**config.mk**
```make
export PLATFORM = asap7
export DESIGN_NAME = fetch_unit
export DESIGN_NICKNAME = d
export VERILOG_FILES = /design/src/rtl/fetch_unit.sv
export SDC_FILE = /design/constraint.sdc
export NUM_CORES = 1
export LEC_CHECK = 0
export ABC_CLOCK_PERIOD_IN_PS = 510
export BUFFER_PORTS_ARGS = -buffer_cell BUFx2_ASAP7_75t_R
export CELL_PAD_IN_SITES_DETAIL_PLACEMENT = 0
export CELL_PAD_IN_SITES_GLOBAL_PLACEMENT = 1
export CORE_ASPECT_RATIO = 0.7
export CORE_MARGIN = 1
export CORE_UTILIZATION = 42
export CORNER = WC
export CTS_CLUSTER_SIZE = 40
export DETAILED_ROUTE_END_ITERATION = 10
export PLACE_DENSITY_LB_ADDON = 0.05
export SYNTH_ARGS = -nofsm -noshare
export SYNTH_HDL_FRONTEND = slang
export SYNTH_SLANG_ARGS = --single-unit
export TNS_END_PERCENT = 10
```
**constraint.sdc**
```tcl
# times in ps, capacitances in fF
create_clock -name clk -period 510 [get_ports clk]
set_clock_uncertainty 5 [all_clocks]
set_input_delay 51 -clock clk [delete_from_list [all_inputs] [get_ports clk]]
set_output_delay 51 -clock clk [all_outputs]
set_load 2 [all_outputs]
```
**src/rtl/fetch_unit.sv**
```systemverilog
// fetch_unit: instruction-fetch stage.
// Holds the PC and issues in-order word requests to instruction memory. The PC of
// each accepted request is kept in a pending FIFO. Returned words are paired with
// that PC and buffered in a small output queue, which decode drains with a
// valid/stall handshake. A redirect from execute flushes the stage. Responses still
// in flight at that point are counted in `kill` and discarded when they arrive.
// The issue bound (outstanding + queued + kill < DEPTH) guarantees the output
// queue always has room for every live response.
// Optional feature: define FETCH_BYPASS_EN to let a response go straight to the
// outputs in the same cycle when the queue is empty and decode is not stalled.
module fetch_unit #(
  parameter logic [31:0] RESET_PC    = 32'h0000_0000,
  parameter int          DEPTH       = 2,
  parameter logic [31:0] BUBBLE_INSN = 32'h0000_0013
) (
  input  logic        clk,
  input  logic        reset,
  output logic        imem_req,
  output logic [31:0] imem_addr,
  input  logic        imem_ready,
  input  logic        imem_rvalid,
  input  logic [31:0] imem_rdata,
  input  logic        redirect_valid,
  input  logic [31:0] redirect_pc,
  input  logic        stall,
  output logic        if_valid,
  output logic [31:0] if_pc,
  output logic [31:0] if_instruction
);

  localparam int AW = $clog2(DEPTH);
  localparam int CW = AW + 1;
  localparam logic [CW:0] DEPTH_W = (CW + 1)'(DEPTH);

  // PC is kept as a word address so imem_addr[1:0] is structurally zero
  logic [29:0]   pc_word;

  logic [29:0]   pend_pc [DEPTH];
  logic [AW-1:0] pend_rd;
  logic [AW-1:0] pend_wr;
  logic [CW-1:0] outstanding;

  logic [31:0]   q_pc   [DEPTH];
  logic [31:0]   q_insn [DEPTH];
  logic [AW-1:0] q_rd;
  logic [AW-1:0] q_wr;
  logic [CW-1:0] q_count;

  logic [CW-1:0] kill;

  logic [CW:0]   in_use;
  logic          accept;
  logic          resp_kill;
  logic          resp_live;
  logic          bypass;
  logic          push;
  logic          pop;
  logic          unused_low_bits;

  assign unused_low_bits = ^redirect_pc[1:0];

  assign in_use    = {1'b0, outstanding} + {1'b0, q_count} + {1'b0, kill};
  assign imem_req  = !reset && !redirect_valid && (in_use < DEPTH_W);
  assign imem_addr = {pc_word, 2'b00};
  assign accept    = imem_req && imem_ready;

  // Responses arrive in order, so every killed word precedes any live one.
  // A response with nothing in flight is spurious and is ignored.
  assign resp_kill = imem_rvalid && (kill != '0);
  assign resp_live = imem_rvalid && (kill == '0) && (outstanding != '0);

`ifdef FETCH_BYPASS_EN
  assign bypass = resp_live && (q_count == '0) && !stall && !redirect_valid && !reset;
`else
  assign bypass = 1'b0;
`endif

  assign push = resp_live && !bypass && !redirect_valid;
  assign pop  = (q_count != '0) && !stall;

  // Present the queue head (or the bypassed response) to decode, else a bubble
  always_comb begin
    if_valid       = 1'b0;
    if_pc          = '0;
    if_instruction = BUBBLE_INSN;
    if (!reset) begin
      if (q_count != '0) begin
        if_valid       = 1'b1;
        if_pc          = q_pc[q_rd];
        if_instruction = q_insn[q_rd];
      end else if (bypass) begin
        if_valid       = 1'b1;
        if_pc          = {pend_pc[pend_rd], 2'b00};
        if_instruction = imem_rdata;
      end
    end
  end

  // Storage arrays: written on accept/push only, contents gated by the counters
  always_ff @(posedge clk) begin
    if (!reset && !redirect_valid) begin
      if (accept) pend_pc[pend_wr] <= pc_word;
      if (push) begin
        q_pc[q_wr]   <= {pend_pc[pend_rd], 2'b00};
        q_insn[q_wr] <= imem_rdata;
      end
    end
  end

  // PC, pointers and counters; redirect flushes everything still in flight
  always_ff @(posedge clk) begin
    if (reset) begin
      pc_word     <= RESET_PC[31:2];
      pend_rd     <= '0;
      pend_wr     <= '0;
      outstanding <= '0;
      q_rd        <= '0;
      q_wr        <= '0;
      q_count     <= '0;
      kill        <= '0;
    end else if (redirect_valid) begin
      pc_word     <= redirect_pc[31:2];
      pend_rd     <= '0;
      pend_wr     <= '0;
      outstanding <= '0;
      q_rd        <= '0;
      q_wr        <= '0;
      q_count     <= '0;
      // a response landing this cycle retires one in-flight word either way
      kill        <= kill + outstanding - CW'(resp_kill || resp_live);
    end else begin
      if (accept) begin
        pend_wr <= pend_wr + 1'b1;
        pc_word <= pc_word + 30'd1;
      end
      if (resp_live) pend_rd <= pend_rd + 1'b1;
      outstanding <= outstanding + CW'(accept) - CW'(resp_live);
      if (resp_kill) kill <= kill - 1'b1;
      if (push) q_wr <= q_wr + 1'b1;
      if (pop)  q_rd <= q_rd + 1'b1;
      q_count <= q_count + CW'(push) - CW'(pop);
    end
  end

endmodule

```
==> results of run 1 <==
worst paths after layout:
check | start | endpoint | slack (ps)
max | flop | if_instruction[1] | 12
min | imem_rvalid | kill[1] | 10
max reg2reg | outstanding[0] | pc_word[29] | 14
min reg2reg | pend_pc[0][24] | pend_pc[0][24] | 76
final cells by class:
class / count / area, um^2 / share of cell area
Clock buffer: 24 / 5.51 / 0.0295
Clock inverter: 1 / 0.321 / 0.00172
Inverter: 135 / 5.90 / 0.0316
Tie cell: 4 / 0.175 / 0.000937
Multi-Input combinational cell: 808 / 78.1 / 0.418
Tap cell: 120 / 3.50 / 0.0187
Timing Repair Buffer: 344 / 27.2 / 0.146
Sequential cell: 226 / 66.0 / 0.353
logic make-up (layout without fill, tap and decap cells):
logic type	after synthesis	count (layout)	share of synthesized area
flops	226	226	0.404
simple gates	422	422	0.230
compound gates	377	377	0.240
other cells	1	4	0.000268
fa+ha+maj	1	1	0.000804
buf+inv	312	504	0.117
xor+xnor	8	8	0.00786
power groups by stage:
stage | combinational [uW] | sequential (uW) | clock, uW
after detailed placement | 175 | 557 | 0
after CTS | 186 | 545 | 326
final | 185 | 544 | 321
after floorplan | 147 | 555 | 0
after global routing | 197 | 547 | 339
after global placement | 175 | 558 | 0
flip-flops by register name, summed over array words and instances, names as in the netlist, named ones only:
| register | cells |
|---|---|
| outstanding | 2 |
| kill | 2 |
| q_pc | 60 |
| q_count | 2 |
| pc_word | 30 |
| pend_pc | 60 |
| q_rd | 1 |
| pend_rd | 1 |
| q_wr | 1 |
| pend_wr | 1 |
| q_insn | 64 |
placed cells by master, fill, tap and decap left out, types with 4 or more instances in the layout:
cell type,count
BUFx2,311
DFFHQNx1,223
NOR2x1,166
AO21x1,147
INVx1,135
NAND2x1,105
OA21x2,74
OA211x2,62
AND3x1,42
OR2x2,40
AOI21x1,36
OR3x1,26
AO32x1,23
AND2x2,21
BUFx6f,20
BUFx16f,12
AO22x1,11
OAI21x1,11
OR4x1,9
BUFx3,9
XNOR2x2,6
BUFx5,5
AOI22x1,4
TIELOx1,4
BUFx10,4
per-stage QoR:
stage / utilization / TNS, ps / setup slack (ps) / cell area (um^2) / hold slack [ps]
final: 0.491 / 0 / 11.9 / 187 / 9.54
after CTS: 0.489 / 0 / 2.19 / 186 / 3.97
after detailed placement: 0.454 / 0 / 16.3 / 173 / 76.6
after global placement: 0.454 / 0 / 22.7 / 173 / 76.3
after global routing: 0.491 / -114 / -7.53 / 187 / 6.36
after floorplan: - / 0 / 39.6 / 163 / 55.6
worst reg2reg max path, stage delays in order (launching register included):
cell	delay (ps)
DFFHQNx1	84
BUFx2	54
AOI21x1	19
OR5x1	96
BUFx2	50
AND3x1	27
BUFx3	48
AO32x1	60
OR3x1	46
metal layers:
layer	share of wire	wire, um
M2	0.45	1550
M3	0.45	1560
M4	0.059	204
M5	0.039	135
M6	0	0
M7	0	0
repair_timing:
item,in CTS,in global routing
pin swaps,1,0
endpoints found under the hold margin,93,0
hold buffers,100,0
cloned,0,0
endpoints found under the setup margin,59,63
setup buffers,1,3
gates resized for setup,8,7
==> flow_summary.rst, run 1 <==
.. list-table::
   :header-rows: 1

   * - Metric
     - Value
   * - Run status
     - completed
   * - M3 GRT Util
     - 0.168
   * - Flip-flop and latch count after synthesis
     - 226
   * - First-pass GRT wire length
     - 5.38 mm
   * - Non-filler cells, final
     - 1662
   * - Prevailing post-synth register cell
     - DFFHQNx1
   * - Most area-hungry cell type in the Yosys netlist
     - DFFHQNx1
   * - Power share of the combinational group
     - 0.176
   * - Antenna Nets Post-Route
     - 0
   * - First-pass iteration count of the detailed router
     - 3
   * - Number of top-level pins
     - 168
   * - Class of the most critical hold timing path
     - primary input to flop
   * - Clock power share
     - 0.306
   * - Final count of hold timing violations
     - 0
   * - Share of cells above drive strength 1
     - 0.379
   * - Placer Congestion
     - 0.540
   * - Number of levels the H-tree was split into
     - 1
   * - DRC errors left
     - 0
   * - Count of unique library cells instantiated by Yosys
     - 35
   * - Max Cap Viol
     - 0
   * - Area contributors post-synth
     - DFFHQNx1 40%, NOR2x1 8.9%, AO21x1 7.9%
   * - Logic depth of the worst setup path including buffers
     - 5
   * - Cts bufs inserted
     - 15
   * - Transition time at the pin with the least slew margin
     - 190 ps
   * - Length in cells of the worst reg-to-reg path
     - 8
   * - Highest net fanout along the worst path
     - 35
   * - Die ar.
     - 473 um^2
   * - Category of the worst setup path capture point
     - output pin
   * - Netlist area before placement
     - 163 um^2
   * - Max Slew Vio Count
     - 0
   * - Slowest cell on the critical path
     - DFFHQNx3
   * - Number of placed instances, taps included
     - 1533
   * - Final HPWL DP
     - 2.43 mm
   * - Crit path arrival time
     - 442 ps
   * - Worst slew slack as a fraction of its limit
     - 0.406
   * - Final routed wire length divided by cell count
     - 2.08 um
   * - Peak Freq
     - 2010 MHz
   * - Clock tree from TritonCTS
     - built
   * - CP Cell Sequence
     - BUFx10 > AND2x2 > AO21x1 > NAND2x1 > BUFx2
   * - Y dimension of the die
     - 18.5 um
   * - Chip Width
     - 25.6 um
   * - Number of instances in the synthesized netlist
     - 1347
   * - Delay of the slowest cell on the worst path
     - 123 ps
   * - Antenna Cells
     - 0
   * - Number of setup violations in the final report
     - 0
   * - Post-synth ARST share
     - 0
   * - Initial core utilization
     - 0.429
   * - Maximum buffer depth of the clock tree
     - 3
   * - Area added between synthesis and finish
     - 14.4%
   * - Maximum ir drop on the vdd rail
     - 2300 uV
   * - Required time worst endpoint
     - 454 ps
   * - Sw Share
     - 0.247
   * - Rows
     - 60
   * - Vias per Instance
     - 6.88
   * - Standard cell core area
     - 381 um^2
   * - Largest net degree at the start of global routing
     - 43
   * - Overall overflow remaining after global route
     - 0
   * - Proportion of synthesized chip area in sequential cells
     - 0.404
   * - Leakage power
     - 2.46 uW
   * - Count of input and output buffers
     - 161
   * - First DRT Iteration DRCs
     - 185
   * - Worst path bufs/invs
     - 2
   * - Per-instance average area after synthesis
     - 0.121 um^2
   * - FILL cells
     - 2089
   * - M4 track utilization from global routing
     - 0.0219
   * - Number of nets in the final layout
     - 1604
   * - Clock transition at the registers of the reported paths
     - 22 ps
   * - Pwr Total
     - 1050 uW
   * - Power density over the cells
     - 5620 nW/um^2
   * - Final period demand of the worst path
     - 498 ps
   * - Total via count in the routed design
     - 11428
   * - Total of warnings raised by yosys
     - 1
   * - Period Utilization, post-route
     - 0.977
   * - Final wirelength
     - 3.45 mm
   * - Number of global-route vias before repair
     - 10633
   * - Unrepaired setup endpoints after global routing
     - yes
   * - Cell family contributing the most delay on the critical path
     - flip-flops
   * - Area fraction of the dominant cell type after synthesis
     - 0.404
   * - Most instantiated cells after synthesis
     - 226 x DFFHQNx1, 166 x NOR2x1, 162 x BUFx2
   * - Internal power of the cells
     - 788 uW
   * - Number of cells on the worst hold path
     - 3
   * - Root Buffer
     - BUFx8
   * - Nature of the critical path startpoint
     - flop
   * - Worst Setup Path Type
     - flop to output pin
   * - All-Layer GR Usage
     - 0.0872
   * - Clock Sink Count
     - 226
   * - Net Sw Power
     - 260 uW
   * - Sequential share of power
     - 0.518
   * - Highest-utilization routing layer at the global route stage
     - M2
   * - Insertion delay of the later-clocked pin in the worst-skew pair
     - 117 ps
   * - Fraction of M2 tracks used by global routing
     - 0.217
   * - Most frequently used cell type in the post-synthesis netlist
     - DFFHQNx1
(Power assumes the default switching activity.)
==> run 2: changes to the inputs <==
--- a/config.mk
+++ b/config.mk
@@ -6,7 +6,6 @@
 export NUM_CORES = 1
 export LEC_CHECK = 0
 export ABC_CLOCK_PERIOD_IN_PS = 510
-export BUFFER_PORTS_ARGS = -buffer_cell BUFx2_ASAP7_75t_R
 export CELL_PAD_IN_SITES_DETAIL_PLACEMENT = 0
 export CELL_PAD_IN_SITES_GLOBAL_PLACEMENT = 1
 export CORE_ASPECT_RATIO = 0.7
@@ -15,6 +14,7 @@
 export CORNER = WC
 export CTS_CLUSTER_SIZE = 40
 export DETAILED_ROUTE_END_ITERATION = 10
+export DONT_BUFFER_PORTS = 1
 export PLACE_DENSITY_LB_ADDON = 0.05
 export SYNTH_ARGS = -nofsm -noshare
 export SYNTH_HDL_FRONTEND = slang
==> run 2 against run 1 <==
Sequential share of layout area rose by 0.92 points. Maximum frequency rose by 0.73%. Core utilization fell by 1.2 points.
==> flow_summary.rst, run 2 (synthesis results as in run 1) <==
.. list-table::
   :header-rows: 1

   * - Metric
     - Value
   * - Category of the worst setup path capture point
     - output pin
   * - Routed length on M4
     - 282 um
   * - Total via count in the routed design
     - 11229
   * - All-Layer GR Usage
     - 0.0901
   * - Standard cell core area
     - 381 um^2
   * - Worst slew slack as a fraction of its limit
     - 0.353
   * - Die ar.
     - 473 um^2
   * - Fin Hold WS
     - 8.54 ps
   * - Number of global-route vias before repair
     - 10411
   * - Top Registers
     - q_insn (64), pend_pc (60), q_pc (60)
   * - M3 wirelength from detailed routing
     - 1.60 mm
   * - Largest net degree at the start of global routing
     - 64
   * - Delay of the slowest cell on the worst path
     - 137 ps
   * - Clock Sink Count
     - 226
   * - First DRT Iteration DRCs
     - 196
   * - Chip Width
     - 25.6 um
   * - Pwr Total
     - 1060 uW
   * - Area added between synthesis and finish
     - 11.5%
   * - Number of nets in the final layout
     - 1542
   * - Register with the most flip-flops
     - q_insn
   * - Overall overflow remaining after global route
     - 0
   * - Power density over the cells
     - 5850 nW/um^2
   * - Final wirelength
     - 3.55 mm
   * - Number of levels the H-tree was split into
     - 1
   * - Highest net fanout along the worst path
     - 40
   * - Peak Freq
     - 2020 MHz
   * - Run status
     - completed
   * - Rows
     - 60
   * - Max Cap Viol
     - 0
   * - Period Utilization, post-route
     - 0.970
   * - Initial core utilization
     - 0.429
   * - Final routed wire length divided by cell count
     - 2.22 um
   * - Number of setup violations in the final report
     - 0
   * - Insertion delay of the later-clocked pin in the worst-skew pair
     - 119 ps
   * - Class of the most critical hold timing path
     - primary input to flop
   * - Clock transition at the registers of the reported paths
     - 25 ps
   * - DRC errors left
     - 0
   * - Count of input and output buffers
     - 0
   * - Required time worst endpoint
     - 454 ps
   * - FILL cells
     - 2070
   * - First-pass GRT wire length
     - 5.50 mm
   * - Routed length on M2
     - 1.51 mm
   * - Y dimension of the die
     - 18.5 um
   * - Nature of the critical path startpoint
     - flop
   * - Root Buffer
     - BUFx8
   * - Clock tree from TritonCTS
     - built
   * - Slowest cell on the critical path
     - DFFHQNx3
   * - Cts bufs inserted
     - 14
   * - Leakage power
     - 2.31 uW
   * - Most frequent cells in the layout
     - 249 x BUFx2, 223 x DFFHQNx1, 166 x NOR2x1
   * - First-pass iteration count of the detailed router
     - 3
   * - Final count of hold timing violations
     - 0
   * - CP Cell Sequence
     - BUFx5 > NAND2x1 > OA211x2
   * - Transition time at the pin with the least slew margin
     - 207 ps
   * - Share of cells above drive strength 1
     - 0.353
   * - Final period demand of the worst path
     - 494 ps
   * - Number of top-level pins
     - 168
   * - Final HPWL DP
     - 2.38 mm
   * - Commonest non-fill, non-tap cell in the layout
     - BUFx2
   * - Placer Congestion
     - 0.525
   * - Antenna Cells
     - 0
   * - Antenna Nets Post-Route
     - 0
   * - Crit path arrival time
     - 438 ps
   * - Max Slew Vio Count
     - 0
   * - Vias per Instance
     - 7.02
   * - Worst Setup Path Type
     - flop to output pin
   * - Maximum buffer depth of the clock tree
     - 3
   * - Unrepaired setup endpoints after global routing
     - yes
   * - Number of flip-flops under the largest register name
     - 64
   * - Maximum ir drop on the vdd rail
     - 2580 uV
## run 2: cell count changes in the layout (fill, tap and decap cells not counted), moves of 2 or more
| cell | change |
|---|---|
| BUFx10 | -2 |
| BUFx2 | -62 |
| INVx3 | +3 |
| BUFx6f | -2 |
| BUFx3 | +2 |
| BUFx24 | +2 |
## run 2: path summary, 6_finish.rpt
path         slack [ps]  cells after the start            endpoint             from
max reg2reg          17                      7         pc_word[11]          kill[1]
min reg2reg          76                      1      pend_pc[0][27]   pend_pc[0][27]
max                  16                      3  if_instruction[21]             flop
min                   9                      3         pc_word[29]  redirect_pc[31]
## run 2: repair_timing
action / CTS / global route
gates resized for setup: 2 / 4
hold buffers: 202 / 1
endpoints found under the setup margin: 59 / 85
setup buffers: 1 / 2
pin swaps: 1 / 2
hold endpoints to repair: 100 / 1
## run 2: area by class of cell
cell class,instances,area (um^2),area share
multi-input combinational,808,78.1,0.429
tie,4,0.175,0.000962
sequential,226,66.0,0.363
inverter,135,5.90,0.0325
clock buffer,19,5.57,0.0306
timing repair buffer,283,22.4,0.123
tap,120,3.50,0.0192
clock inverter,4,0.321,0.00176
## run 2: per-layer routing
| metal | track usage | share of wire | up-vias |
|---|---|---|---|
| M1 | - | - | 4607 |
| M2 | 0.217 | 0.42 | 6014 |
| M3 | 0.172 | 0.45 | 459 |
| M4 | 0.0299 | 0.079 | 149 |
| M5 | 0.0228 | 0.045 | 0 |
| M6 | 0 | 0 | 0 |
| M7 | 0 | 0 | - |
## run 2: worst max-delay path: cells and delay by family (launching register included)
| family | cells | cell delay, ps |
|---|---|---|
| AOI/OAI and AO/OA | 1 | 50 |
| DFF | 1 | 137 |
| buffers and inverters | 1 | 83 |
| and+or+nand+nor | 1 | 31 |
## run 2: power breakdown
| group | leakage, uW | switching [uW] | internal [uW] |
|---|---|---|---|
| logic | 1.47 | 74.3 | 111 |
| clock network | 0.126 | 148 | 184 |
| registers | 0.712 | 38.6 | 505 |
## run 2: per-stage QoR
step	setup slack [ps]	cells	util	instance area [um^2]	setup TNS (ps)
after detailed placement	3.81	1370	0.423	161	0
after global placement	6.25	1370	0.423	161	0
after CTS	1.88	1596	0.477	182	0
after global routing	-7.22	1599	0.478	182	-65.9
after floorplan	39.6	1350	-	163	0
final	15.5	1599	0.478	182	0
==> run 3: changes to the inputs <==
--- a/config.mk
+++ b/config.mk
@@ -16,6 +16,7 @@
 export DETAILED_ROUTE_END_ITERATION = 10
 export DONT_BUFFER_PORTS = 1
 export PLACE_DENSITY_LB_ADDON = 0.05
+export REMOVE_ABC_BUFFERS = 1
 export SYNTH_ARGS = -nofsm -noshare
 export SYNTH_HDL_FRONTEND = slang
 export SYNTH_SLANG_ARGS = --single-unit
==> run 3 against run 2 <==
Sequential cell count unchanged. Combinational power hardly changed. Clock power decreased by 1%. Core utilization up 0.35 points. Global-route usage is 0.081 points lower. Register-to-register slack got worse by 9 ps. Via count is 0.65% higher. Critical path depth up 4. Count of clock-buffer cells in the layout grew 2.
==> flow_summary.rst, run 3 (synthesis results as in run 1) <==
.. list-table::
   :header-rows: 1

   * - Metric
     - Value
   * - Class of the most critical hold timing path
     - primary input to flop
   * - Total via count in the routed design
     - 11302
   * - Pre-CTS setup slack
     - 15.1 ps
   * - Cts bufs inserted
     - 15
   * - Clock Sink Count
     - 226
   * - Worst Setup Path Type
     - flop to flop
   * - Number of setup violations in the final report
     - 0
   * - Commonest non-fill, non-tap cell in the layout
     - BUFx2
   * - Count of input and output buffers
     - 0
   * - Vias per Instance
     - 6.99
   * - First DRT Iteration DRCs
     - 291
   * - Placed cell areas
     - 162 um^2
   * - Final HPWL DP
     - 2.39 mm
   * - Sw Share
     - 0.246
   * - Crit path arrival time
     - 605 ps
   * - Maximum buffer depth of the clock tree
     - 3
   * - Final WS setup
     - 7.61 ps
   * - Run status
     - completed
   * - Die ar.
     - 473 um^2
   * - Pwr Total
     - 1060 uW
   * - Insertion delay of the later-clocked pin in the worst-skew pair
     - 119 ps
   * - Final wirelength
     - 3.54 mm
   * - Placer Congestion
     - 0.548
   * - Number of global-route vias before repair
     - 10309
   * - FILL cells
     - 2078
   * - DRC errors left
     - 0
   * - Antenna Nets Post-Route
     - 0
   * - Worst slew slack as a fraction of its limit
     - 0.284
   * - Clock tree from TritonCTS
     - built
   * - Top Registers
     - q_insn (64), pend_pc (60), q_pc (60)
   * - Final count of hold timing violations
     - 0
   * - Post-route cell area
     - 183 um^2
   * - Internal power of the cells
     - 797 uW
   * - Unrepaired setup endpoints after global routing
     - yes
   * - Final period demand of the worst path
     - 502 ps
   * - Clock power share
     - 0.310
   * - Root Buffer
     - BUFx8
   * - Number of levels the H-tree was split into
     - 1
   * - Overall overflow remaining after global route
     - 0
   * - Period Utilization, post-route
     - 0.985
   * - Final routed wire length divided by cell count
     - 2.19 um
   * - Clock transition at the registers of the reported paths
     - 26 ps
   * - Peak Freq
     - 1990 MHz
   * - Maximum ir drop on the vdd rail
     - 3140 uV
   * - Power density over the cells
     - 5780 nW/um^2
   * - Net Sw Power
     - 260 uW
   * - Antenna Cells
     - 0
   * - Post-layout utilization of the core
     - 0.482
   * - Sequential share of power
     - 0.513
   * - Final sum of negative setup slack
     - 0 ps
   * - Category of the worst setup path capture point
     - flop
   * - Share of cells above drive strength 1
     - 0.360
   * - Transition time at the pin with the least slew margin
     - 229 ps
   * - Max Slew Vio Count
     - 0
   * - First-pass iteration count of the detailed router
     - 4
   * - Chip Width
     - 25.6 um
   * - Initial core utilization
     - 0.429
   * - Power share of the combinational group
     - 0.176
   * - Rows
     - 60
   * - Nature of the critical path startpoint
     - flop
   * - Area added between synthesis and finish
     - 12.3%
   * - Leakage power
     - 2.35 uW
   * - Register with the most flip-flops
     - q_insn
   * - All-Layer GR Usage
     - 0.0893
   * - Largest net degree at the start of global routing
     - 37
   * - Standard cell core area
     - 381 um^2
   * - Y dimension of the die
     - 18.5 um
   * - Most frequent cells in the layout
     - 257 x BUFx2, 223 x DFFHQNx1, 166 x NOR2x1
   * - Number of nets in the final layout
     - 1558
   * - Max Cap Viol
     - 0
   * - First-pass GRT wire length
     - 5.42 mm
   * - Number of flip-flops under the largest register name
     - 64
   * - Number of top-level pins
     - 168
   * - Required time worst endpoint
     - 613 ps
   * - Highest net fanout along the worst path
     - 26
## run 3: final cells by class
class                           instances  area, um^2  share of cell area
Tie cell                                4       0.175            0.000955
Inverter                              135        5.90              0.0322
Clock buffer                           21        5.53              0.0301
Multi-Input combinational cell        808        78.1               0.426
Sequential cell                       226        66.0               0.360
Timing Repair Buffer                  298        23.6               0.129
Tap cell                              120        3.50              0.0191
Clock inverter                          4       0.539             0.00294
## run 3: final timing paths
| kind | startpoint | end | slack [ps] | cells after the start |
|---|---|---|---|---|
| worst max-delay path | pc_word[1] | pc_word[28] | 8 | 7 |
| worst min-delay path | redirect_pc[31] | pc_word[29] | 10 | 3 |
| worst max register to register | pc_word[1] | pc_word[28] | 8 | 7 |
| worst min register to register | pend_pc[0][22] | pend_pc[0][22] | 76 | 1 |
## run 3: what timing repair did
item / 4_1_cts / 5_1_grt
setup buffers: 2 / 2
gates cloned: 0 / 0
endpoints found under the setup margin: 56 / 101
hold endpoints to repair: 99 / 0
hold buffers: 207 / 0
pin swaps: 2 / 4
resized for setup: 2 / 5
## run 3: layer usage
layer,routed length [um],vias up,track usage
M7,0,-,0
M6,0,0,0
M5,159,0,0.0232
M4,265,148,0.0263
M3,1540,491,0.165
M2,1580,6023,0.224
M1,-,4640,-
## run 3: worst max-delay path, stage by stage (launching register included)
cell and delay [ps]:
DFFHQNx1 84, OR4x2 94, OR4x1 69, BUFx6f 47, OR3x1 70, AO21x1 38
AO221x1 45, BUFx2 29
## run 3: power by group through the flow
stage	Combinational [uW]	Clock [uW]	Sequential, uW
5_1_grt	198	348	547
4_1_cts	187	336	545
2_1_floorplan	141	0	558
3_3_place_gp	157	0	558
3_5_place_dp	158	0	558
6_report	187	329	544
## run 3: per-stage QoR
stage	hold WS, ps	cells
floorplan	37.3	1173
global placement	44.0	1380
detailed placement	43.6	1380
CTS	5.27	1614
global route	5.45	1616
finish	9.82	1616
